The PDK used here is IHP SG13G2 with a modified .lib file: the timing, capacitance and power values were changed, while the .lef, .gds and wire RC files are unchanged. All results below are for the modified .lib, and differ from what the original PDK gives.

**src/rtl/traffic_ctrl_param.sv**
```systemverilog
// Parametrised two-road traffic-light controller with built-in 1 Hz divider,
// pedestrian walk phase, night flashing-yellow mode and BCD countdowns.
module traffic_ctrl_param #(
    parameter int unsigned CLK_DIV  = 50_000_000,
    parameter int unsigned T_GREEN  = 25,
    parameter int unsigned T_YELLOW = 3,
    parameter int unsigned T_ALLRED = 2,
    parameter int unsigned T_WALK   = 10
) (
    input  logic       s_clk,
    input  logic       rst,
    input  logic       night_mode,
    input  logic       ped_req,
    output logic [2:0] light_1,
    output logic [2:0] light_2,
    output logic [7:0] bcd_1,
    output logic [7:0] bcd_2,
    output logic       ped_walk,
    output logic       tick
);

    localparam int unsigned DIV_W = (CLK_DIV > 2) ? $clog2(CLK_DIV) : 1;
    localparam logic [6:0]  C_G   = 7'(T_GREEN);
    localparam logic [6:0]  C_Y   = 7'(T_YELLOW);
    localparam logic [6:0]  C_AR  = 7'(T_ALLRED);
    localparam logic [6:0]  C_W   = 7'(T_WALK);
    localparam logic [2:0]  L_RED = 3'b100;
    localparam logic [2:0]  L_YEL = 3'b010;
    localparam logic [2:0]  L_GRN = 3'b001;

    typedef enum logic [2:0] {
        S_AR2, S_G1, S_Y1, S_AR1, S_G2, S_Y2, S_WALK, S_NIGHT
    } state_t;

    state_t             r_state, w_state_nxt;
    logic [6:0]         r_cnt, w_cnt_nxt;
    logic [DIV_W-1:0]   r_div;
    logic               r_ped_pend, w_ped_pend_nxt;
    logic               r_next_road2, w_next_road2_nxt;
    logic               r_blink, w_blink_nxt;
    logic               w_tick, w_walk_entry;
    logic [6:0]         w_d1, w_d2, w_p;

    function automatic logic [7:0] to_bcd(input logic [6:0] v);
        return {4'(v / 7'd10), 4'(v % 7'd10)};
    endfunction

    assign w_tick = (r_div == DIV_W'(CLK_DIV - 1));
    assign tick   = w_tick;

    always_ff @(posedge s_clk or posedge rst) begin
        if (rst) begin
            r_div        <= '0;
            r_state      <= S_AR2;
            r_cnt        <= C_AR;
            r_ped_pend   <= 1'b0;
            r_next_road2 <= 1'b0;
            r_blink      <= 1'b1;
        end else begin
            r_div        <= w_tick ? '0 : r_div + DIV_W'(1);
            r_state      <= w_state_nxt;
            r_cnt        <= w_cnt_nxt;
            r_ped_pend   <= w_ped_pend_nxt;
            r_next_road2 <= w_next_road2_nxt;
            r_blink      <= w_blink_nxt;
        end
    end

    // Phase sequencing; everything advances only on tick cycles.
    always_comb begin
        w_state_nxt      = r_state;
        w_cnt_nxt        = r_cnt;
        w_blink_nxt      = r_blink;
        w_next_road2_nxt = r_next_road2;
        w_walk_entry     = 1'b0;
        if (w_tick) begin
            if (r_state == S_NIGHT) begin
                w_blink_nxt = ~r_blink;
                if (!night_mode) begin
                    w_state_nxt = S_AR2;
                    w_cnt_nxt   = C_AR;
                end
            end else if (r_cnt == 7'd1) begin
                case (r_state)
                    S_G1: begin w_state_nxt = S_Y1;  w_cnt_nxt = C_Y;  end
                    S_Y1: begin w_state_nxt = S_AR1; w_cnt_nxt = C_AR; end
                    S_G2: begin w_state_nxt = S_Y2;  w_cnt_nxt = C_Y;  end
                    S_Y2: begin w_state_nxt = S_AR2; w_cnt_nxt = C_AR; end
                    S_AR1, S_AR2: begin
                        if (night_mode) begin
                            w_state_nxt = S_NIGHT;
                            w_blink_nxt = 1'b1;
                        end else if (r_ped_pend) begin
                            w_state_nxt      = S_WALK;
                            w_cnt_nxt        = C_W;
                            w_next_road2_nxt = (r_state == S_AR1);
                            w_walk_entry     = 1'b1;
                        end else begin
                            w_state_nxt = (r_state == S_AR1) ? S_G2 : S_G1;
                            w_cnt_nxt   = C_G;
                        end
                    end
                    S_WALK: begin
                        w_state_nxt = r_next_road2 ? S_G2 : S_G1;
                        w_cnt_nxt   = C_G;
                    end
                    default: ;
                endcase
            end else begin
                w_cnt_nxt = r_cnt - 7'd1;
            end
        end
        // A press coinciding with walk entry stays pending.
        w_ped_pend_nxt = ped_req | (r_ped_pend & ~w_walk_entry);
    end

    // Lamps and countdowns decoded from registered state.
    always_comb begin
        light_1  = L_RED;
        light_2  = L_RED;
        ped_walk = 1'b0;
        w_p      = r_ped_pend ? C_W : 7'd0;
        w_d1     = r_cnt;
        w_d2     = r_cnt;
        case (r_state)
            S_G1:  begin light_1 = L_GRN; w_d2 = r_cnt + C_Y + C_AR + w_p; end
            S_Y1:  begin light_1 = L_YEL; w_d2 = r_cnt + C_AR + w_p; end
            S_AR1: begin
                w_d2 = r_cnt + w_p;
                w_d1 = r_cnt + w_p + C_G + C_Y + C_AR;
            end
            S_G2:  begin light_2 = L_GRN; w_d1 = r_cnt + C_Y + C_AR + w_p; end
            S_Y2:  begin light_2 = L_YEL; w_d1 = r_cnt + C_AR + w_p; end
            S_AR2: begin
                w_d1 = r_cnt + w_p;
                w_d2 = r_cnt + w_p + C_G + C_Y + C_AR;
            end
            S_WALK: begin
                ped_walk = 1'b1;
                if (r_next_road2) w_d1 = r_cnt + C_G + C_Y + C_AR;
                else              w_d2 = r_cnt + C_G + C_Y + C_AR;
            end
            S_NIGHT: begin
                light_1 = {1'b0, r_blink, 1'b0};
                light_2 = {1'b0, r_blink, 1'b0};
            end
            default: ;
        endcase
        bcd_1 = (r_state == S_NIGHT) ? 8'hFF : to_bcd(w_d1);
        bcd_2 = (r_state == S_NIGHT) ? 8'hFF : to_bcd(w_d2);
    end

endmodule

```
**config.mk**
```make
export PLATFORM = ihp-sg13g2
export DESIGN_NAME = traffic_ctrl_param
export DESIGN_NICKNAME = d
export VERILOG_FILES = /design/src/rtl/traffic_ctrl_param.sv
export SDC_FILE = /design/constraint.sdc
export NUM_CORES = 1
export LEC_CHECK = 0
export ABC_CLOCK_PERIOD_IN_PS = 4540
export BUFFER_PORTS_ARGS = -buffer_cell sg13g2_buf_2
export CORE_UTILIZATION = 45
export DETAILED_ROUTE_END_ITERATION = 7
export GPL_TIMING_DRIVEN = 0
export LIB_FILES = /design/modified/sg13g2_stdcell_typ_1p20V_25C.lib
export MAX_ROUTING_LAYER = Metal4
export PLACE_DENSITY_LB_ADDON = 0.12
export SYNTH_ARGS = -nofsm -noshare
export SYNTH_HDL_FRONTEND = slang
export SYNTH_SLANG_ARGS = --single-unit
```
**constraint.sdc**
```tcl
create_clock -name s_clk -period 4.54 [get_ports s_clk]
set_clock_uncertainty 0.1 [all_clocks]
set_input_delay 0.681 -clock s_clk [delete_from_list [all_inputs] [get_ports s_clk]]
set_output_delay 0.681 -clock s_clk [all_outputs]
set_load 0.05 [all_outputs]
```
**ihp-sg13g2_excerpts/config.mk**
```make
# From ihp-sg13g2/config.mk (excerpt)
# The design's config.mk overrides what is set with ?=.
export DONT_USE_CELLS += \
sg13g2_lgcp_1 \
sg13g2_sighold \
sg13g2_slgcp_1 \
sg13g2_dfrbp_2
export IO_PLACER_V ?= Metal2
export IO_PLACER_H ?= Metal3
export MIN_ROUTING_LAYER    ?= Metal2
export MAX_ROUTING_LAYER    ?= Metal5
```
**ihp-sg13g2_excerpts/tech.lef**
```lef
# From ihp-sg13g2/lef/sg13g2_tech.lef (excerpt)
LAYER Metal2
  TYPE ROUTING ;
  DIRECTION VERTICAL ;
  PITCH 0.48 ;
  WIDTH 0.20 ;
END Metal2
LAYER Metal3
  TYPE ROUTING ;
  DIRECTION HORIZONTAL ;
  PITCH 0.42 ;
  WIDTH 0.20 ;
END Metal3
LAYER Metal4
  TYPE ROUTING ;
  DIRECTION VERTICAL ;
  PITCH 0.48 ;
  WIDTH 0.20 ;
END Metal4
LAYER Metal5
  TYPE ROUTING ;
  DIRECTION HORIZONTAL ;
  PITCH 0.42 ;
  WIDTH 0.20 ;
END Metal5
# From ihp-sg13g2/lef/sg13g2_stdcell.lef (excerpt)
SITE CoreSite
  CLASS CORE ;
  SIZE 0.48 BY 3.78 ;
END CoreSite
```
**ihp-sg13g2_excerpts/setRC.tcl**
```tcl
# From ihp-sg13g2/setRC.tcl (excerpt)
# Resistance in kohm and capacitance in pF, per um of wire. Final timing uses extracted values instead.
set_layer_rc -layer Metal2 -resistance 2.53519E-03 -capacitance 1.69121E-04
set_layer_rc -layer Metal3 -resistance 1.54329E-03 -capacitance 1.82832E-04
set_layer_rc -layer Metal4 -resistance 6.31424E-04 -capacitance 1.66454E-04
set_layer_rc -layer Metal5 -resistance 6.84051E-04 -capacitance 8.57431E-05
set_wire_rc -signal -resistance 2.07259E-03 -capacitance 1.73072E-04
set_wire_rc -clock -resistance 2.48603E-03 -capacitance 1.44812E-04
```
**ihp-sg13g2_excerpts/modified/cells.lib**
```liberty
/* modified .lib: these are not the original PDK's values */
/* Excerpt of the modified library that the flow read. It holds, for a selection of cell families,
   the type with the most total area after synthesis (run 1). Some cells of the worst setup path
   after layout (run 1) are included. Delay tables are given for some arcs of that path, cut to the
   rows and columns near its slews and loads. Of an arc's conditions, only those that set its delay
   on the path are kept. The other tables are samples, cut to their first index points. Everything
   else is left out. */
/* /design/modified/sg13g2_stdcell_typ_1p20V_25C.lib (modified) */
library (sg13g2_stdcell_typ_1p20V_25C) {
  delay_model : table_lookup;
  capacitive_load_unit (1,pf);
  leakage_power_unit : "1pW";
  time_unit : "1ns";
  voltage_unit : "1V";
  nom_voltage : 1.2;
  power_lut_template (POWER_7x7ds1) {
    variable_1 : input_transition_time;
    variable_2 : total_output_net_capacitance;
  }
  lu_table_template (TIMING_DELAY_7x7ds1) {
    variable_1 : input_net_transition;
    variable_2 : total_output_net_capacitance;
  }
  power_lut_template (passive_POWER_7x1ds1) {
    variable_1 : input_transition_time;
  }
  cell (sg13g2_a21oi_1) {
    area : 9.072;
    cell_leakage_power : 129.359;
    pin (Y) {
      direction : "output";
      function : "!((A1*A2)+B1)";
      internal_power () {
        related_pin : "B1";
        rise_power (POWER_7x7ds1) {
          index_1 ("0.0186, 0.0966");
          index_2 ("0.001, 0.0234");
          values ( \
            "0.00114649, 0.00137523", \
            "0.0011161, 0.00124801" \
          );
        }
      }
    }
    pin (A1) {
      direction : "input";
      capacitance : 0.00301392;
    }
    pin (A2) {
      direction : "input";
      capacitance : 0.00304949;
    }
    pin (B1) {
      direction : "input";
      capacitance : 0.00287829;
    }
  }
  cell (sg13g2_a22oi_1) {
    area : 10.8486;
    pin (Y) {
      direction : "output";
      function : "!((A1*A2)+(B1*B2))";
      timing () {
        related_pin : "B1";
        timing_sense : negative_unate;
        timing_type : combinational;
        when : "(A1 * !A2)";
        cell_rise (TIMING_DELAY_7x7ds1) {
          index_1 ("0.0186, 0.0966, 0.174");
          index_2 ("0.001, 0.0234, 0.039");
          values ( \
            "0.0809573, 0.268785, 0.39687", \
            "0.124383, 0.319822, 0.448304", \
            "0.154003, 0.36868, 0.498198" \
          );
        }
      }
    }
    pin (A1) {
      direction : "input";
      capacitance : 0.00310361;
    }
    pin (A2) {
      direction : "input";
      capacitance : 0.00309569;
    }
    pin (B1) {
      direction : "input";
      capacitance : 0.00303787;
    }
    pin (B2) {
      direction : "input";
      capacitance : 0.00301539;
    }
  }
  cell (sg13g2_and2_1) {
    area : 9.072;
    cell_leakage_power : 112.84;
    pin (X) {
      direction : "output";
      function : "(A*B)";
      timing () {
        related_pin : "A";
        timing_sense : positive_unate;
        timing_type : combinational;
        cell_rise (TIMING_DELAY_7x7ds1) {
          index_1 ("0.0186, 0.0966");
          index_2 ("0.001, 0.0234");
          values ( \
            "0.101435, 0.206675", \
            "0.150685, 0.257415" \
          );
        }
      }
    }
    pin (A) {
      direction : "input";
      capacitance : 0.00236458;
    }
    pin (B) {
      direction : "input";
      capacitance : 0.00235859;
    }
  }
  cell (sg13g2_buf_2) {
    area : 9.072;
    cell_leakage_power : 179.73;
    pin (X) {
      direction : "output";
      function : "A";
    }
    pin (A) {
      direction : "input";
      capacitance : 0.00293357;
    }
  }
  cell (sg13g2_buf_8) {
    area : 23.5872;
    pin (X) {
      direction : "output";
      function : "A";
      timing () {
        related_pin : "A";
        timing_sense : positive_unate;
        timing_type : combinational;
        cell_fall (TIMING_DELAY_7x7ds1) {
          index_1 ("0.0186, 0.0966, 0.174");
          index_2 ("0.001, 0.1872");
          values ( \
            "0.0895179, 0.182589", \
            "0.142281, 0.23707", \
            "0.177411, 0.275273" \
          );
        }
      }
    }
    pin (A) {
      direction : "input";
      capacitance : 0.00959367;
    }
  }
  cell (sg13g2_dfrbpq_1) {
    area : 48.9888;
    cell_leakage_power : 290.994;
    pin (Q) {
      direction : "output";
      function : "IQ";
    }
    pin (CLK) {
      direction : "input";
      capacitance : 0.0025758;
      internal_power () {
        rise_power (passive_POWER_7x1ds1) {
          index_1 ("0.0186, 0.0966, 0.174");
          values ( \
            "0.0102735, 0.00991427, 0.00993882" \
          );
        }
      }
    }
    pin (D) {
      direction : "input";
      capacitance : 0.00132025;
    }
    pin (RESET_B) {
      direction : "input";
      capacitance : 0.00473059;
    }
    ff (IQ,IQN) {
      clear : "RESET_B'";
      clocked_on : "CLK";
      next_state : "D";
    }
  }
  cell (sg13g2_dfrbpq_2) {
    area : 50.8032;
    pin (Q) {
      direction : "output";
      function : "IQ";
      timing () {
        related_pin : "CLK";
        timing_sense : non_unate;
        timing_type : rising_edge;
        cell_fall (TIMING_DELAY_7x7ds1) {
          index_1 ("0.0186, 0.0966");
          index_2 ("0.001, 0.0468");
          values ( \
            "0.226843, 0.31167", \
            "0.277947, 0.362677" \
          );
        }
      }
    }
    pin (CLK) {
      direction : "input";
      capacitance : 0.00258453;
    }
    pin (D) {
      direction : "input";
      capacitance : 0.00132365;
    }
    pin (RESET_B) {
      direction : "input";
      capacitance : 0.00477157;
    }
    ff (IQ,IQN) {
      clear : "RESET_B'";
      clocked_on : "CLK";
      next_state : "D";
    }
  }
  cell (sg13g2_inv_1) {
    area : 5.4432;
    cell_leakage_power : 59.853;
    pin (Y) {
      direction : "output";
      function : "!(A)";
      timing () {
        related_pin : "A";
        timing_sense : negative_unate;
        timing_type : combinational;
        cell_rise (TIMING_DELAY_7x7ds1) {
          index_1 ("0.0186, 0.0966");
          index_2 ("0.001, 0.0234");
          values ( \
            "0.0273511, 0.112913", \
            "0.0529784, 0.169414" \
          );
        }
      }
    }
    pin (A) {
      direction : "input";
      capacitance : 0.00295347;
    }
  }
  cell (sg13g2_mux2_1) {
    area : 18.144;
    cell_leakage_power : 135.486;
    pin (X) {
      direction : "output";
      function : "(!S*A0)+(S*A1)";
      timing () {
        related_pin : "S";
        timing_sense : negative_unate;
        timing_type : combinational;
        when : "(A0 * !A1)";
        cell_rise (TIMING_DELAY_7x7ds1) {
          index_1 ("0.174, 0.3294, 0.6408");
          index_2 ("0.001, 0.0234");
          values ( \
            "0.335755, 0.473008", \
            "0.393957, 0.531337", \
            "0.47444, 0.612291" \
          );
        }
      }
    }
    pin (A0) {
      direction : "input";
      capacitance : 0.0035313;
    }
    pin (A1) {
      direction : "input";
      capacitance : 0.00366345;
    }
    pin (S) {
      direction : "input";
      capacitance : 0.00641389;
    }
  }
  cell (sg13g2_nand2_1) {
    area : 7.2576;
    cell_leakage_power : 52.8096;
    pin (Y) {
      direction : "output";
      function : "!(A*B)";
    }
    pin (A) {
      direction : "input";
      capacitance : 0.00294365;
    }
    pin (B) {
      direction : "input";
      capacitance : 0.00303768;
    }
  }
  cell (sg13g2_nand2_2) {
    area : 10.8864;
    pin (Y) {
      direction : "output";
      function : "!(A*B)";
      timing () {
        related_pin : "A";
        timing_sense : negative_unate;
        timing_type : combinational;
        cell_fall (TIMING_DELAY_7x7ds1) {
          index_1 ("0.0186, 0.0966");
          index_2 ("0.001, 0.0468");
          values ( \
            "0.0510766, 0.236416", \
            "0.0895421, 0.312588" \
          );
        }
      }
    }
    pin (A) {
      direction : "input";
      capacitance : 0.00570345;
    }
    pin (B) {
      direction : "input";
      capacitance : 0.00582739;
    }
  }
  cell (sg13g2_nor2_1) {
    area : 7.2576;
    cell_leakage_power : 51.4126;
    pin (Y) {
      direction : "output";
      function : "!(A+B)";
    }
    pin (A) {
      direction : "input";
      capacitance : 0.00374004;
    }
    pin (B) {
      direction : "input";
      capacitance : 0.00359044;
    }
  }
  cell (sg13g2_nor4_2) {
    area : 21.7728;
    pin (Y) {
      direction : "output";
      function : "!(A+B+C+D)";
      timing () {
        related_pin : "D";
        timing_sense : negative_unate;
        timing_type : combinational;
        cell_rise (TIMING_DELAY_7x7ds1) {
          index_1 ("0.0186, 0.0966");
          index_2 ("0.001, 0.0468");
          values ( \
            "0.0709831, 0.387502", \
            "0.0986524, 0.416705" \
          );
        }
      }
    }
    pin (A) {
      direction : "input";
      capacitance : 0.00708342;
    }
    pin (B) {
      direction : "input";
      capacitance : 0.00703211;
    }
    pin (C) {
      direction : "input";
      capacitance : 0.00697663;
    }
    pin (D) {
      direction : "input";
      capacitance : 0.00680678;
    }
  }
  cell (sg13g2_o21ai_1) {
    area : 9.072;
    cell_leakage_power : 140.57;
    pin (Y) {
      direction : "output";
      function : "!((A1+A2)*B1)";
      timing () {
        related_pin : "B1";
        timing_sense : negative_unate;
        timing_type : combinational;
        when : "(!A1 * A2)";
        cell_fall (TIMING_DELAY_7x7ds1) {
          index_1 ("0.0186, 0.0966");
          index_2 ("0.001, 0.0234, 0.039");
          values ( \
            "0.0390816, 0.160539, 0.242797", \
            "0.0656879, 0.211078, 0.294574" \
          );
        }
      }
      internal_power () {
        related_pin : "B1";
        rise_power (POWER_7x7ds1) {
          index_1 ("0.0186, 0.0966, 0.174");
          index_2 ("0.001, 0.0234, 0.039");
          values ( \
            "0.00101842, 0.00132726, 0.00132267", \
            "0.000926194, 0.00118532, 0.00120876", \
            "0.00101536, 0.00109833, 0.00118033" \
          );
        }
      }
    }
    pin (A1) {
      direction : "input";
      capacitance : 0.00320297;
    }
    pin (A2) {
      direction : "input";
      capacitance : 0.00317357;
    }
    pin (B1) {
      direction : "input";
      capacitance : 0.00304915;
    }
  }
  cell (sg13g2_or2_1) {
    area : 9.072;
    cell_leakage_power : 63.1923;
    pin (X) {
      direction : "output";
      function : "(A+B)";
    }
    pin (A) {
      direction : "input";
      capacitance : 0.00350563;
    }
    pin (B) {
      direction : "input";
      capacitance : 0.00326191;
    }
  }
  cell (sg13g2_or4_1) {
    area : 14.5152;
    pin (X) {
      direction : "output";
      function : "(A+B+C+D)";
      timing () {
        related_pin : "C";
        timing_sense : positive_unate;
        timing_type : combinational;
        cell_fall (TIMING_DELAY_7x7ds1) {
          index_1 ("0.0186, 0.0966");
          index_2 ("0.001, 0.0234");
          values ( \
            "0.339126, 0.515869", \
            "0.391405, 0.569452" \
          );
        }
      }
    }
    pin (A) {
      direction : "input";
      capacitance : 0.00367475;
    }
    pin (B) {
      direction : "input";
      capacitance : 0.00354595;
    }
    pin (C) {
      direction : "input";
      capacitance : 0.00349943;
    }
    pin (D) {
      direction : "input";
      capacitance : 0.00338285;
    }
  }
  cell (sg13g2_xnor2_1) {
    area : 14.5152;
    cell_leakage_power : 107.122;
    pin (Y) {
      direction : "output";
      function : "!(A^B)";
      timing () {
        related_pin : "A";
        timing_sense : non_unate;
        timing_type : combinational;
        cell_rise (TIMING_DELAY_7x7ds1) {
          index_1 ("0.0186, 0.0966");
          index_2 ("0.001, 0.0234");
          values ( \
            "0.0750666, 0.257253", \
            "0.113074, 0.301645" \
          );
        }
      }
    }
    pin (A) {
      direction : "input";
      capacitance : 0.00573423;
    }
    pin (B) {
      direction : "input";
      capacitance : 0.00519008;
    }
  }
}
```
The following results are with the modified .lib, not the original.
Cells and area after synthesis (run 1), for the excerpt's cell types.
Instances and area: dfrbpq_1 (count 39, area 1910.6 sq um); o21ai_1 (count 64, area 580.6 sq um); a21oi_1 (count 56, area 508.0 sq um); nor2_1 (count 65, area 471.7 sq um); nand2_1 (count 52, area 377.4 sq um); xnor2_1 (count 26, area 377.4 sq um); mux2_1 (count 16, area 290.3 sq um); a22oi_1 (count 22, area 238.7 sq um); buf_2 (count 24, area 217.7 sq um); buf_8 (count 8, area 188.7 sq um); and2_1 (count 20, area 181.4 sq um); inv_1 (count 26, area 141.5 sq um); or2_1 (count 11, area 99.8 sq um); or4_1 (count 6, area 87.1 sq um); nand2_2 (count 3, area 32.7 sq um); nor4_2 (count 1, area 21.8 sq um); other types (21) (count 225, area 2424.0 sq um); total (count 664, area 8149.5 sq um).

Cell delays on the worst setup path of the routed design (run 1). With extracted wires. A load is pins plus wire; the timer also models wire resistance, so a delay can differ from the table's value at that load.

Path kind: reg2out. Launch clock arrival: 0.3506 ns.

Arc by arc: dfrbpq_2 (timing arc CLK -> Q, edge in and out rise -> fall, input wire delay 0.0000 ns, input slew 0.0631 ns, output load 0.0162 pF, arc delay 0.2839 ns, arrival at the output 0.6345 ns); buf_8 (timing arc A -> X, edge in and out fall -> fall, input wire delay 0.0002 ns, input slew 0.0511 ns, output load 0.0249 pF, arc delay 0.1235 ns, arrival at the output 0.7582 ns); buf_1 (timing arc A -> X, edge in and out fall -> fall, input wire delay 0.0001 ns, input slew 0.0362 ns, output load 0.0075 pF, arc delay 0.1083 ns, arrival at the output 0.8666 ns); o21ai_1 (timing arc A1 -> Y, edge in and out fall -> rise, input wire delay 0.0000 ns, input slew 0.0465 ns, output load 0.0199 pF, arc delay 0.2694 ns, arrival at the output 1.1360 ns); a21oi_2 (timing arc A2 -> Y, edge in and out rise -> fall, input wire delay 0.0002 ns, input slew 0.2868 ns, output load 0.0304 pF, arc delay 0.2772 ns, arrival at the output 1.4133 ns); mux2_1 (timing arc S -> X, edge in and out fall -> rise, input wire delay 0.0007 ns, input slew 0.1921 ns, output load 0.0080 pF, arc delay 0.3853 ns, arrival at the output 1.7994 ns); nand4_1 (timing arc B -> Y, edge in and out rise -> fall, input wire delay 0.0001 ns, input slew 0.1047 ns, output load 0.0044 pF, arc delay 0.2333 ns, arrival at the output 2.0328 ns); buf_2 (timing arc A -> X, edge in and out fall -> fall, input wire delay 0.0000 ns, input slew 0.1927 ns, output load 0.0145 pF, arc delay 0.2051 ns, arrival at the output 2.2379 ns); nor4_2 (timing arc D -> Y, edge in and out fall -> rise, input wire delay 0.0002 ns, input slew 0.0567 ns, output load 0.0120 pF, arc delay 0.1610 ns, arrival at the output 2.3992 ns); buf_4 (timing arc A -> X, edge in and out rise -> rise, input wire delay 0.0001 ns, input slew 0.1869 ns, output load 0.0172 pF, arc delay 0.2267 ns, arrival at the output 2.6260 ns); buf_8 (timing arc A -> X, edge in and out rise -> rise, input wire delay 0.0003 ns, input slew 0.0587 ns, output load 0.0385 pF, arc delay 0.1278 ns, arrival at the output 2.7540 ns); nand2_2 (timing arc A -> Y, edge in and out rise -> fall, input wire delay 0.0003 ns, input slew 0.0469 ns, output load 0.0125 pF, arc delay 0.1150 ns, arrival at the output 2.8694 ns); a22oi_1 (timing arc B1 -> Y, edge in and out fall -> rise, input wire delay 0.0002 ns, input slew 0.1202 ns, output load 0.0057 pF, arc delay 0.1757 ns, arrival at the output 3.0453 ns); nand2b_1 (timing arc A_N -> Y, edge in and out rise -> rise, input wire delay 0.0001 ns, input slew 0.1402 ns, output load 0.0045 pF, arc delay 0.1981 ns, arrival at the output 3.2435 ns); o21ai_1 (timing arc B1 -> Y, edge in and out rise -> fall, input wire delay 0.0000 ns, input slew 0.0931 ns, output load 0.0047 pF, arc delay 0.0886 ns, arrival at the output 3.3320 ns); or4_1 (timing arc C -> X, edge in and out fall -> fall, input wire delay 0.0000 ns, input slew 0.0833 ns, output load 0.0098 pF, arc delay 0.4521 ns, arrival at the output 3.7842 ns); buf_8 (timing arc A -> X, edge in and out fall -> fall, input wire delay 0.0000 ns, input slew 0.1327 ns, output load 0.0519 pF, arc delay 0.1847 ns, arrival at the output 3.9689 ns).

Arrival time: 3.9696 ns. Data required time: 3.7590 ns. Setup slack: -0.2106 ns.

The following results are with the modified .lib, not the original.
==> results.tsv, run 1 <==
metric	value	unit
status	complete, but fails checks	
failing checks	negative setup slack	
PnR worst setup slack	-210.6	ps
CP max FO	8	
tap cells	0	
grt ovf	0	
syn nets	668	
core box area	17720	um2
CTS Root Buffer Type	buf_4	
CP Class	register to primary output	
Max-Cap Viols	0	
Yosys warning total	1	
final setup TNS	-699.1	ps
H-tree depth	3	
CP Buf/Inv Count	6	
crit end category	primary output	
Min Clock Period, post-route	4751	ps
Post-Syn Instances	664	
Critical Path RT	3760	ps
CP max-delay cell	or4_1	
Initial DRT Pass Iterations	5	
critical path's largest stage delay	450	ps
DRT Metal2 WL	10.53	mm
share of post-route cells with drive strength above 1	24.56	%
gr usage total	14.42	%
worst slack, placed	-1106	ps
worst skew pair latency	350	ps
hold crit path type	register to register	
Yosys cell types	37	
via count	5781	
final period utilization	104.6	%
VDD IR max	1860	uV
Metal4 wire len	2.679	mm
row cnt	35	
Synth area leaders	dfrbpq_1, o21ai_1, a21oi_1	
I/O Buffers	27	
sequential cell area fraction in the yosys report	23.44	%
Detail Route Antenna Nets	0	
Arr. time, crit path	3970	ps
Chip Width	169.6	um
#FFs+latches synth	39	
Worst Setup Start Kind	register	
Initial DRC Count	593	
worst-path cell chain	buf_8 -> buf_1 -> o21ai_1 -> a21oi_2 -> mux2_1 -> nand4_1 -> buf_2 -> nor4_2 -> buf_4 -> buf_8 -> nand2_2 -> a22oi_1 -> nand2b_1 -> o21ai_1 -> or4_1 -> buf_8	
Final Power	544.6	uW
Antenna Cells	0	
wire length on Metal3	9.791	mm
CTS clk-pin slew, worst paths	60	ps
I/O pin total	28	
vias in the first global route	5447	
RSZ-0062 raised after global routing	yes	
CP top delay family	simple AND/OR/NAND/NOR gates	
Non-Filler Instances	855	
Worst slew margin	77.05	%
largest net degree at the start of global routing	9	
Pleak	0.4973	uW
Cell Area, Synth	8150	um2
Max clock buf depth	2	
most used cell, CP	buf_8	
post-layout util	60.83	%
max-fanout violation count	0	
Most used DFF post-synth	dfrbpq_1	
Vias/cell	6.761	
RD Place Congestion	0.6526	
Tightest Pin Transition	575.6	ps
Die Footprint	28760	um2
Max Transition Viols Final	0	
largest area contributor in the netlist	dfrbpq_1	
top sig layer	Metal4	
CTS tree	built	
Hold Fails Final Rpt	0	
top-area cell type share of the netlist area	23.44	%
post-detail-place hpwl	16.25	mm
placed insts	743	
Power per Cell Area	50.53	nW/um2
CTS buffer count	9	
fin nets	860	
global-route wire length before repair	35.04	mm
Die H	169.6	um
FILL cells	957	
Initial Util	46.00	%
DR DRC count	0	
routed len/inst	26.90	um
clock sinks	39	
Area growth, synth to finish	32.23	%
final WL	23.00	mm
antenna violations before repair	0	
average size of a mapped cell	12.27	um2
Highest Clock Rate	210.5	MHz
Final setup viols	6	
==> worst paths after layout <==
path,endpoint,slack (ps),from,cells after the start
max,bcd_2[2],-210,r_cnt[3]$_DFFE_PP0P_,16
min reg2reg,r_div[3]$_DFF_PP0_,310,r_div[3]$_DFF_PP0_,1
max reg2reg,r_cnt[3]$_DFFE_PP0P_,980,r_cnt[3]$_DFFE_PP0P_,12
min,r_div[3]$_DFF_PP0_,310,r_div[3]$_DFF_PP0_,1
min in group asynchronous,r_state[2]$_DFFE_PP0P_,840,rst,3
max in group asynchronous,r_div[2]$_DFF_PP0_,2670,rst,5
==> per-layer routing <==
metal | vias to the layer above | GRT usage [%]
Metal4 | 0 | 1.222
Metal3 | 418 | 16.01
Metal1 | 2729 | -
Metal2 | 2634 | 25.56
Metal5 | - | -
==> cell families (layout without fill, tap and decap cells) <==
logic type | after synthesis | in the layout | synth area share, %
buffers and inverters | 89 | 280 | 10.38
and+or+nand+nor | 310 | 310 | 34.55
DFF | 39 | 39 | 23.44
xor gates and xnor gates | 39 | 39 | 6.946
muxes | 16 | 16 | 3.562
AOI/OAI and AO/OA | 171 | 171 | 21.12
==> per-stage QoR <==
stage	area, um2	hold WS (ps)
global route	10780	343.2
global placement	8395	282.7
detailed placement	8773	285.7
finish	10780	309.5
floorplan	8150	263.1
CTS	10240	313.4
==> cells in the final DEF, fill, tap and decap left out, drive strengths merged <==
cell type and instances:
a21o 15, a21oi 57, a221oi 13, a22oi 22, and2 21, and3 6
and4 5, buf 254, dfrbpq 39, inv 26, mux2 16, nand2 55
nand2b 26, nand3 33, nand3b 3, nand4 17, nor2 67, nor2b 17
nor3 28, nor4 10, o21ai 64, or2 11, or3 5, or4 6
xnor2 26, xor2 13
==> power breakdown <==
group              switching [uW]  internal [uW]  total [uW]
combinational                5.67           1.19        6.98
clock                        78.7           41.1         120
sequential     0.0000000000000198            418         418
total                        84.4            460         545
==> what timing repair did <==
item,CTS,global route
pin swaps,56,50
endpoints found under the setup margin,14,13
resized for setup,153,67
setup buffers,78,36
hold buffers,0,0
endpoints found under the hold margin,0,0
==> final cells by class <==
cell class,instances,area [um2],area share [%]
multi-input cells,536,5646,52.39
repair buffers,189,2143,19.88
flip-flops and latches,39,1923,17.85
plain buffers,55,767.5,7.121
inverters,26,159.7,1.481
clock buffers,10,137.9,1.279
==> cell usage after synthesis, types with 6 or more instances <==
cell type  count
nor2_1        65
o21ai_1       64
a21oi_1       56
nand2_1       52
dfrbpq_1      39
nand3_1       33
inv_1         26
xnor2_1       26
nand2b_1      25
nor3_1        25
buf_2         24
a22oi_1       22
buf_1         21
and2_1        20
nand4_1       17
mux2_1        16
a21o_1        15
nor2b_1       15
a221oi_1      13
xor2_1        13
or2_1         11
buf_4         10
nor4_1         9
buf_8          8
and3_1         6
or4_1          6
==> sequential cells by signal (all words and copies together) (netlist names) <==
signal / flops
r_div: 26
r_cnt: 7
r_state: 3
r_blink: 1
r_next_road2: 1
r_ped_pend: 1
Note: power is estimated with default switching activity, not from simulation.
==> inputs of run 2 (changes only) <==
--- a/config.mk
+++ b/config.mk
@@ -13,6 +13,7 @@
 export LIB_FILES = /design/modified/sg13g2_stdcell_typ_1p20V_25C.lib
 export MAX_ROUTING_LAYER = Metal4
 export PLACE_DENSITY_LB_ADDON = 0.12
+export SKIP_LAST_GASP = 1
 export SYNTH_ARGS = -nofsm -noshare
 export SYNTH_HDL_FRONTEND = slang
 export SYNTH_SLANG_ARGS = --single-unit
The following results are with the modified .lib, not the original.
==> results.tsv, run 2 (synthesized netlist as in run 1, its figures left out) <==
metric	value	unit	change
Reg2Reg Launch Point	r_div[0]$_DFF_PP0_		was r_cnt[3]$_DFFE_PP0P_
CTS Root Buffer Type	buf_4		unchanged
Hold Path Stages	1		unchanged
Max-Cap Viols	0		unchanged
Worst slew margin	77.74	%	was 77.05%
placed insts	743		unchanged
Min-Delay Endpoint	r_div[6]$_DFF_PP0_		was r_div[3]$_DFF_PP0_
worst-path cell chain	buf_1 -> buf_2 -> buf_8 -> nor2_1 -> a22oi_1 -> a221oi_1 -> a21oi_1 -> nor4_2 -> buf_2 -> buf_8 -> buf_8 -> buf_8 -> o21ai_1 -> mux2_1 -> or4_1 -> buf_8		was buf_8 -> buf_1 -> o21ai_1 -> a21oi_2 -> mux2_1 -> nand4_1 -> buf_2 -> nor4_2 -> buf_4 -> buf_8 -> nand2_2 -> a22oi_1 -> nand2b_1 -> o21ai_1 -> or4_1 -> buf_8
CTS tree	built		unchanged
final WL	22.70	mm	was 23.00 mm
Max Transition Viols Final	0		unchanged
most frequent cells in the layout	buf_1, o21ai_1, nor2_1, buf_2, a21oi_1		unchanged
Initial DRC Count	516		was 593
CP max-delay cell	or4_1		unchanged
routed len/inst	26.83	um	was 26.90 um
CTS clk-pin slew, worst paths	60	ps	about the same
post-layout util	60.27	%	was 60.83%
Comb pwr share	1.3	%	about the same
vias in the first global route	5435		was 5,447
VDD IR max	1620	uV	was 1860 uV
I/O pin total	28		unchanged
max FFs per register	26		unchanged
share of post-route cells with drive strength above 1	24.47	%	was 24.56%
Initial Util	46.00	%	unchanged
Worst Setup Start Kind	register		unchanged
internal power	459.8	uW	about the same
Detail Route Antenna Nets	0		unchanged
biggest regs	r_div: 26 flops, r_cnt: 7 flops, r_state: 3 flops		unchanged
Non-Filler Instances	846		was 855
Final setup viols	6		unchanged
Max clock buf depth	2		unchanged
Chip Width	169.6	um	unchanged
RSZ-0062 raised after global routing	yes		unchanged
failing checks	negative setup slack		unchanged
row cnt	35		unchanged
PnR worst setup slack	-176.4	ps	was -210.6 ps
GR Util Metal3	15.97	%	was 16.01%
grt ovf	0		unchanged
Tightest Pin Transition	558.1	ps	was 575.6 ps
most used cell, CP	buf_8		unchanged
Critical Path RT	3760	ps	about the same
CP Buf/Inv Count	8		was 6
GR Util Metal4	1.063	%	was 1.222%
fin nets	851		was 860
Min Clock Period, post-route	4716	ps	was 4751 ps
Switch Pwr	84.28	uW	was 84.36 uW
CP Class	register to primary output		unchanged
CTS buffer count	9		unchanged
tap cells	0		unchanged
Initial DRT Pass Iterations	5		unchanged
Die H	169.6	um	unchanged
Clock power frac	22.1	%	about the same
Power per Cell Area	51.00	nW/um2	was 50.53 nW/um2
hold path startpoint	r_div[6]$_DFF_PP0_		was r_div[3]$_DFF_PP0_
via count	5750		was 5,781
Highest Clock Rate	212.0	MHz	was 210.5 MHz
post-detail-place hpwl	16.25	mm	unchanged
Die Footprint	28760	um2	unchanged
core box area	17720	um2	unchanged
R2R setup slack	980	ps	about the same
hold crit path type	register to register		unchanged
gr usage total	14.38	%	was 14.42%
RD Place Congestion	0.6526		unchanged
Antenna Cells	0		unchanged
CP max FO	8		unchanged
Worst R2R Path Depth	13		was 12
largest net degree at the start of global routing	9		unchanged
DR DRC count	0		unchanged
critical path's largest stage delay	520	ps	was 450 ps
Largest Register	r_div		unchanged
GRT Max-Usage Layer	Metal2		unchanged
status	complete, but fails checks		unchanged
crit end category	primary output		unchanged
H-tree depth	3		unchanged
sequential power share	76.7	%	about the same
global-route wire length before repair	34.95	mm	was 35.04 mm
r2r endpoint	r_div[23]$_DFF_PP0_		was r_cnt[3]$_DFFE_PP0P_
most common cell after layout, fill and taps aside	buf_1		unchanged
final period utilization	103.9	%	was 104.6%
CP top delay family	buffers and inverters		was simple AND/OR/NAND/NOR gates
final hold slack	310.5	ps	was 309.5 ps
Vias/cell	6.797		was 6.761
worst skew pair latency	350	ps	about the same
Pleak	0.5013	uW	was 0.4973 uW
antenna violations before repair	0		unchanged
Final Power	544.6	uW	about the same
max-fanout violation count	0		unchanged
Arr. time, crit path	3940	ps	was 3970 ps
Area growth, synth to finish	31.01	%	was 32.23%
I/O Buffers	27		unchanged
clock sinks	39		unchanged
routing usage on Metal2	25.62	%	was 25.56%
Hold Fails Final Rpt	0		unchanged
net switching fraction of the power	15.48	%	was 15.49%
final setup TNS	-689.7	ps	was -699.1 ps
## run 2: cell count changes in the layout (fill, tap and decap cells not counted), moves of 2 or more
cell	change
buf_1	-9
buf_4	+2
a21oi_2	-2
a21oi_1	+2
## run 2: metal layers
metal   share of wire (%)  vias to the layer above  wire length (um)
Metal1                  -                     2718                 -
Metal2                 45                     2603             10290
Metal3                 43                      429              9820
Metal4                 11                        0              2585
Metal5                  0                        -                 0
## run 2: final cells by class
cell class	instances	area [um2]
Buffer	55	736.6
Clock buffer	10	137.9
Fill cell	962	7040
Inverter	26	163.3
Multi-Input combinational cell	536	5634
Sequential cell	39	1923
Timing Repair Buffer	180	2083
## run 2: timing repair
item | in CTS | in global routing
gates cloned | 0 | 0
hold buffers | 0 | 0
pin swaps | 55 | 42
resized for setup | 149 | 65
setup endpoints to repair | 14 | 13
setup buffers | 78 | 27
## run 2: worst max-delay path by stage
stage	start	cells past startpoint	slack, ps	end
final	r_cnt[2]$_DFFE_PP0P_	16	-180	bcd_1[2]
after global routing	r_cnt[1]$_DFFE_PP1P_	17	-420	bcd_2[1]
after CTS	r_cnt[2]$_DFFE_PP0P_	20	-110	bcd_2[1]
after detailed placement	r_ped_pend$_DFF_PP0_	18	-1110	bcd_1[2]
after global placement	r_state[1]$_DFFE_PP0P_	13	110	bcd_1[2]
after floorplan	r_state[2]$_DFFE_PP0P_	13	320	bcd_2[1]
## run 2: power groups by stage
stage / clock network, uW / logic, uW / registers, uW
CTS: 123 / 7.24 / 417
detailed placement: 0 / 7.17 / 424
finish: 120 / 6.93 / 418
global route: 138 / 8.03 / 417
floorplan: 0 / 3.67 / 425
global placement: 0 / 5.73 / 425
## run 2: per-stage QoR
stage	setup WS [ps]	cell area (um2)
after floorplan	315.0	8150
after global placement	110.2	8395
after detailed placement	-1106	8773
after CTS	-111.6	10220
after global routing	-420.3	10680
final	-176.4	10680
==> inputs of run 3 (changes only) <==
--- a/config.mk
+++ b/config.mk
@@ -7,7 +7,7 @@
 export LEC_CHECK = 0
 export ABC_CLOCK_PERIOD_IN_PS = 4540
 export BUFFER_PORTS_ARGS = -buffer_cell sg13g2_buf_2
-export CORE_UTILIZATION = 45
+export CORE_UTILIZATION = 30
 export DETAILED_ROUTE_END_ITERATION = 7
 export GPL_TIMING_DRIVEN = 0
 export LIB_FILES = /design/modified/sg13g2_stdcell_typ_1p20V_25C.lib
The following results are with the modified .lib, not the original.
==> results.tsv, run 3 (synthesized netlist as in run 1, its figures left out) <==
metric	value	unit	change
status	complete, but fails checks		unchanged
failing checks	negative setup slack		unchanged
Worst Setup Start Kind	register		unchanged
Final Power	601.0	uW	was 544.6 uW
Pleak	1.053	uW	was 0.5013 uW
routing usage on Metal2	19.40	%	was 25.62%
RD Place Congestion	0.6060		was 0.6526
Placed Area	8765	um2	was 8773 um2
share of post-route cells with drive strength above 1	24.41	%	was 24.47%
post-detail-place hpwl	17.99	mm	was 16.25 mm
core box area	26680	um2	was 17,720 um2
vias in the first global route	5524		was 5,435
VDD IR max	1043	uV	was 1620 uV
Die H	199.8	um	was 169.6 um
CP max FO	8		unchanged
fin area	10700	um2	was 10,680 um2
post-layout util	40.09	%	was 60.27%
Tightest Pin Transition	692.8	ps	was 558.1 ps
DR DRC count	0		unchanged
tap cells	0		unchanged
H-tree depth	3		unchanged
Area growth, synth to finish	31.23	%	was 31.01%
CTS clk-pin slew, worst paths	40	ps	was 60 ps
Initial DRT Pass Iterations	5		unchanged
FILL cells	1774		was 962
GR Util Metal4	0.3108	%	was 1.063%
RSZ-0062 raised after global routing	yes		unchanged
I/O pin total	28		unchanged
most used cell, CP	buf_1		was buf_8
routed len/inst	28.55	um	was 26.83 um
biggest regs	r_div: 26 flops, r_cnt: 7 flops, r_state: 3 flops		unchanged
CTS buffer count	9		unchanged
Max clock buf depth	2		unchanged
DRT Metal2 WL	11.58	mm	was 10.29 mm
Worst R2R Path Depth	13		unchanged
Max-Cap Viols	0		unchanged
Hold Fails Final Rpt	0		unchanged
CP max-delay cell	or4_1		unchanged
Antenna Cells	0		unchanged
via count	5620		was 5,750
most frequent cells in the layout	buf_1, o21ai_1, buf_2, nor2_1, buf_8		was buf_1, o21ai_1, nor2_1, buf_2, a21oi_1
Max Transition Viols Final	0		unchanged
largest net degree at the start of global routing	9		unchanged
Final setup viols	6		unchanged
GR Util Metal3	13.04	%	was 15.97%
grt ovf	0		unchanged
Initial DRC Count	421		was 516
CTS Root Buffer Type	buf_8		was buf_4
crit end category	primary output		unchanged
Detail Route Antenna Nets	0		unchanged
global-route wire length before repair	37.38	mm	was 34.95 mm
max-fanout violation count	0		unchanged
Initial Util	30.55	%	was 46.00%
max FFs per register	26		unchanged
hold path startpoint	r_div[3]$_DFF_PP0_		was r_div[6]$_DFF_PP0_
Hold Path Stages	1		unchanged
Highest Clock Rate	213.2	MHz	was 212.0 MHz
Reg2Reg Launch Point	r_div[0]$_DFF_PP0_		unchanged
Metal4 wire len	1.663	mm	was 2.585 mm
fin nets	853		was 851
final hold slack	294.9	ps	was 310.5 ps
antenna violations before repair	0		unchanged
I/O Buffers	27		unchanged
Worst slew margin	72.37	%	was 77.74%
CTS tree	built		unchanged
wire length on Metal3	10.96	mm	was 9.820 mm
Chip Width	199.8	um	was 169.6 um
CP Class	register to primary output		unchanged
worst skew pair latency	260	ps	was 350 ps
Min Clock Period, post-route	4690	ps	was 4716 ps
final period utilization	103.3	%	was 103.9%
Vias/cell	6.627		was 6.797
worst-path cell chain	buf_1 -> buf_1 -> nand3b_1 -> buf_4 -> buf_1 -> buf_1 -> buf_1 -> buf_1 -> buf_1 -> buf_1 -> and3_1 -> nor4_2 -> nor4_2 -> buf_2 -> buf_8 -> buf_4 -> buf_8 -> o21ai_1 -> mux2_1 -> or4_1 -> buf_8		was buf_1 -> buf_2 -> buf_8 -> nor2_1 -> a22oi_1 -> a221oi_1 -> a21oi_1 -> nor4_2 -> buf_2 -> buf_8 -> buf_8 -> buf_8 -> o21ai_1 -> mux2_1 -> or4_1 -> buf_8
GRT Max-Usage Layer	Metal2		unchanged
Largest Register	r_div		unchanged
r2r endpoint	r_div[23]$_DFF_PP0_		unchanged
Critical Path RT	3760	ps	about the same
R2R setup slack	780	ps	was 980 ps
Arr. time, crit path	3910	ps	was 3940 ps
most common cell after layout, fill and taps aside	buf_1		unchanged
final WL	24.21	mm	was 22.70 mm
row cnt	43		was 35
Power per Cell Area	56.19	nW/um2	was 51.00 nW/um2
clock sinks	39		unchanged
gr usage total	11.09	%	was 14.38%
PnR worst setup slack	-149.6	ps	was -176.4 ps
Min-Delay Endpoint	r_div[3]$_DFF_PP0_		was r_div[6]$_DFF_PP0_
Die Footprint	39930	um2	was 28,760 um2
critical path's largest stage delay	480	ps	was 520 ps
hold crit path type	register to register		unchanged
## run 3: power breakdown
| part | switching, uW | internal [uW] |
|---|---|---|
| logic | 5.80 | 1.12 |
| registers | 0.0000000000000161 | 419 |
| clock network | 92.8 | 80.8 |
## run 3: how the worst max path moves through the flow
stage	from	endpoint	slack, ps	depth (start not counted)
after global routing	r_cnt[1]$_DFFE_PP1P_	bcd_2[1]	-400	17
after CTS	r_cnt[2]$_DFFE_PP0P_	bcd_1[2]	-30	16
final	r_cnt[1]$_DFFE_PP1P_	bcd_1[2]	-150	21
after detailed placement	r_ped_pend$_DFF_PP0_	bcd_2[1]	-850	18
after floorplan	r_state[2]$_DFFE_PP0P_	bcd_2[1]	320	13
after global placement	r_cnt[0]$_DFFE_PP0P_	bcd_1[2]	-80	13
## run 3: area by class of cell
type	instances	area, um2	area share, %
Clock buffer	10	219.5	2.053
Buffer	58	791.1	7.396
Timing Repair Buffer	179	1978	18.49
Multi-Input combinational cell	536	5630	52.64
Sequential cell	39	1918	17.93
Inverter	26	159.7	1.493
## run 3: layer usage
metal	up-vias	share of wire [%]
Metal3	293	45
Metal5	-	0
Metal4	0	6.9
Metal1	2719	-
Metal2	2608	48
## run 3: stage by stage
step / std cells / worst slack (ps) / setup TNS (ps)
global route: 848 / -396.8 / -2897
detailed placement: 742 / -851.5 / -7589
CTS: 830 / -26.91 / -58.97
global placement: 691 / -84.88 / -146.6
finish: 848 / -149.6 / -476.0
floorplan: 664 / 315.0 / 0
## run 3: timing repair
| item | in CTS | in global routing |
|---|---|---|
| hold buffers | 0 | 0 |
| endpoints found under the setup margin | 16 | 13 |
| pin swaps | 58 | 30 |
| setup buffers | 82 | 23 |
| gates resized for setup | 150 | 43 |
## run 3: critical path: cells and delay by family (launching register included)
family,cells,cell delay [ps]
mux,1,260
simple gates,5,1170
compound gates,1,90
flops,1,280
buf+inv,14,1870
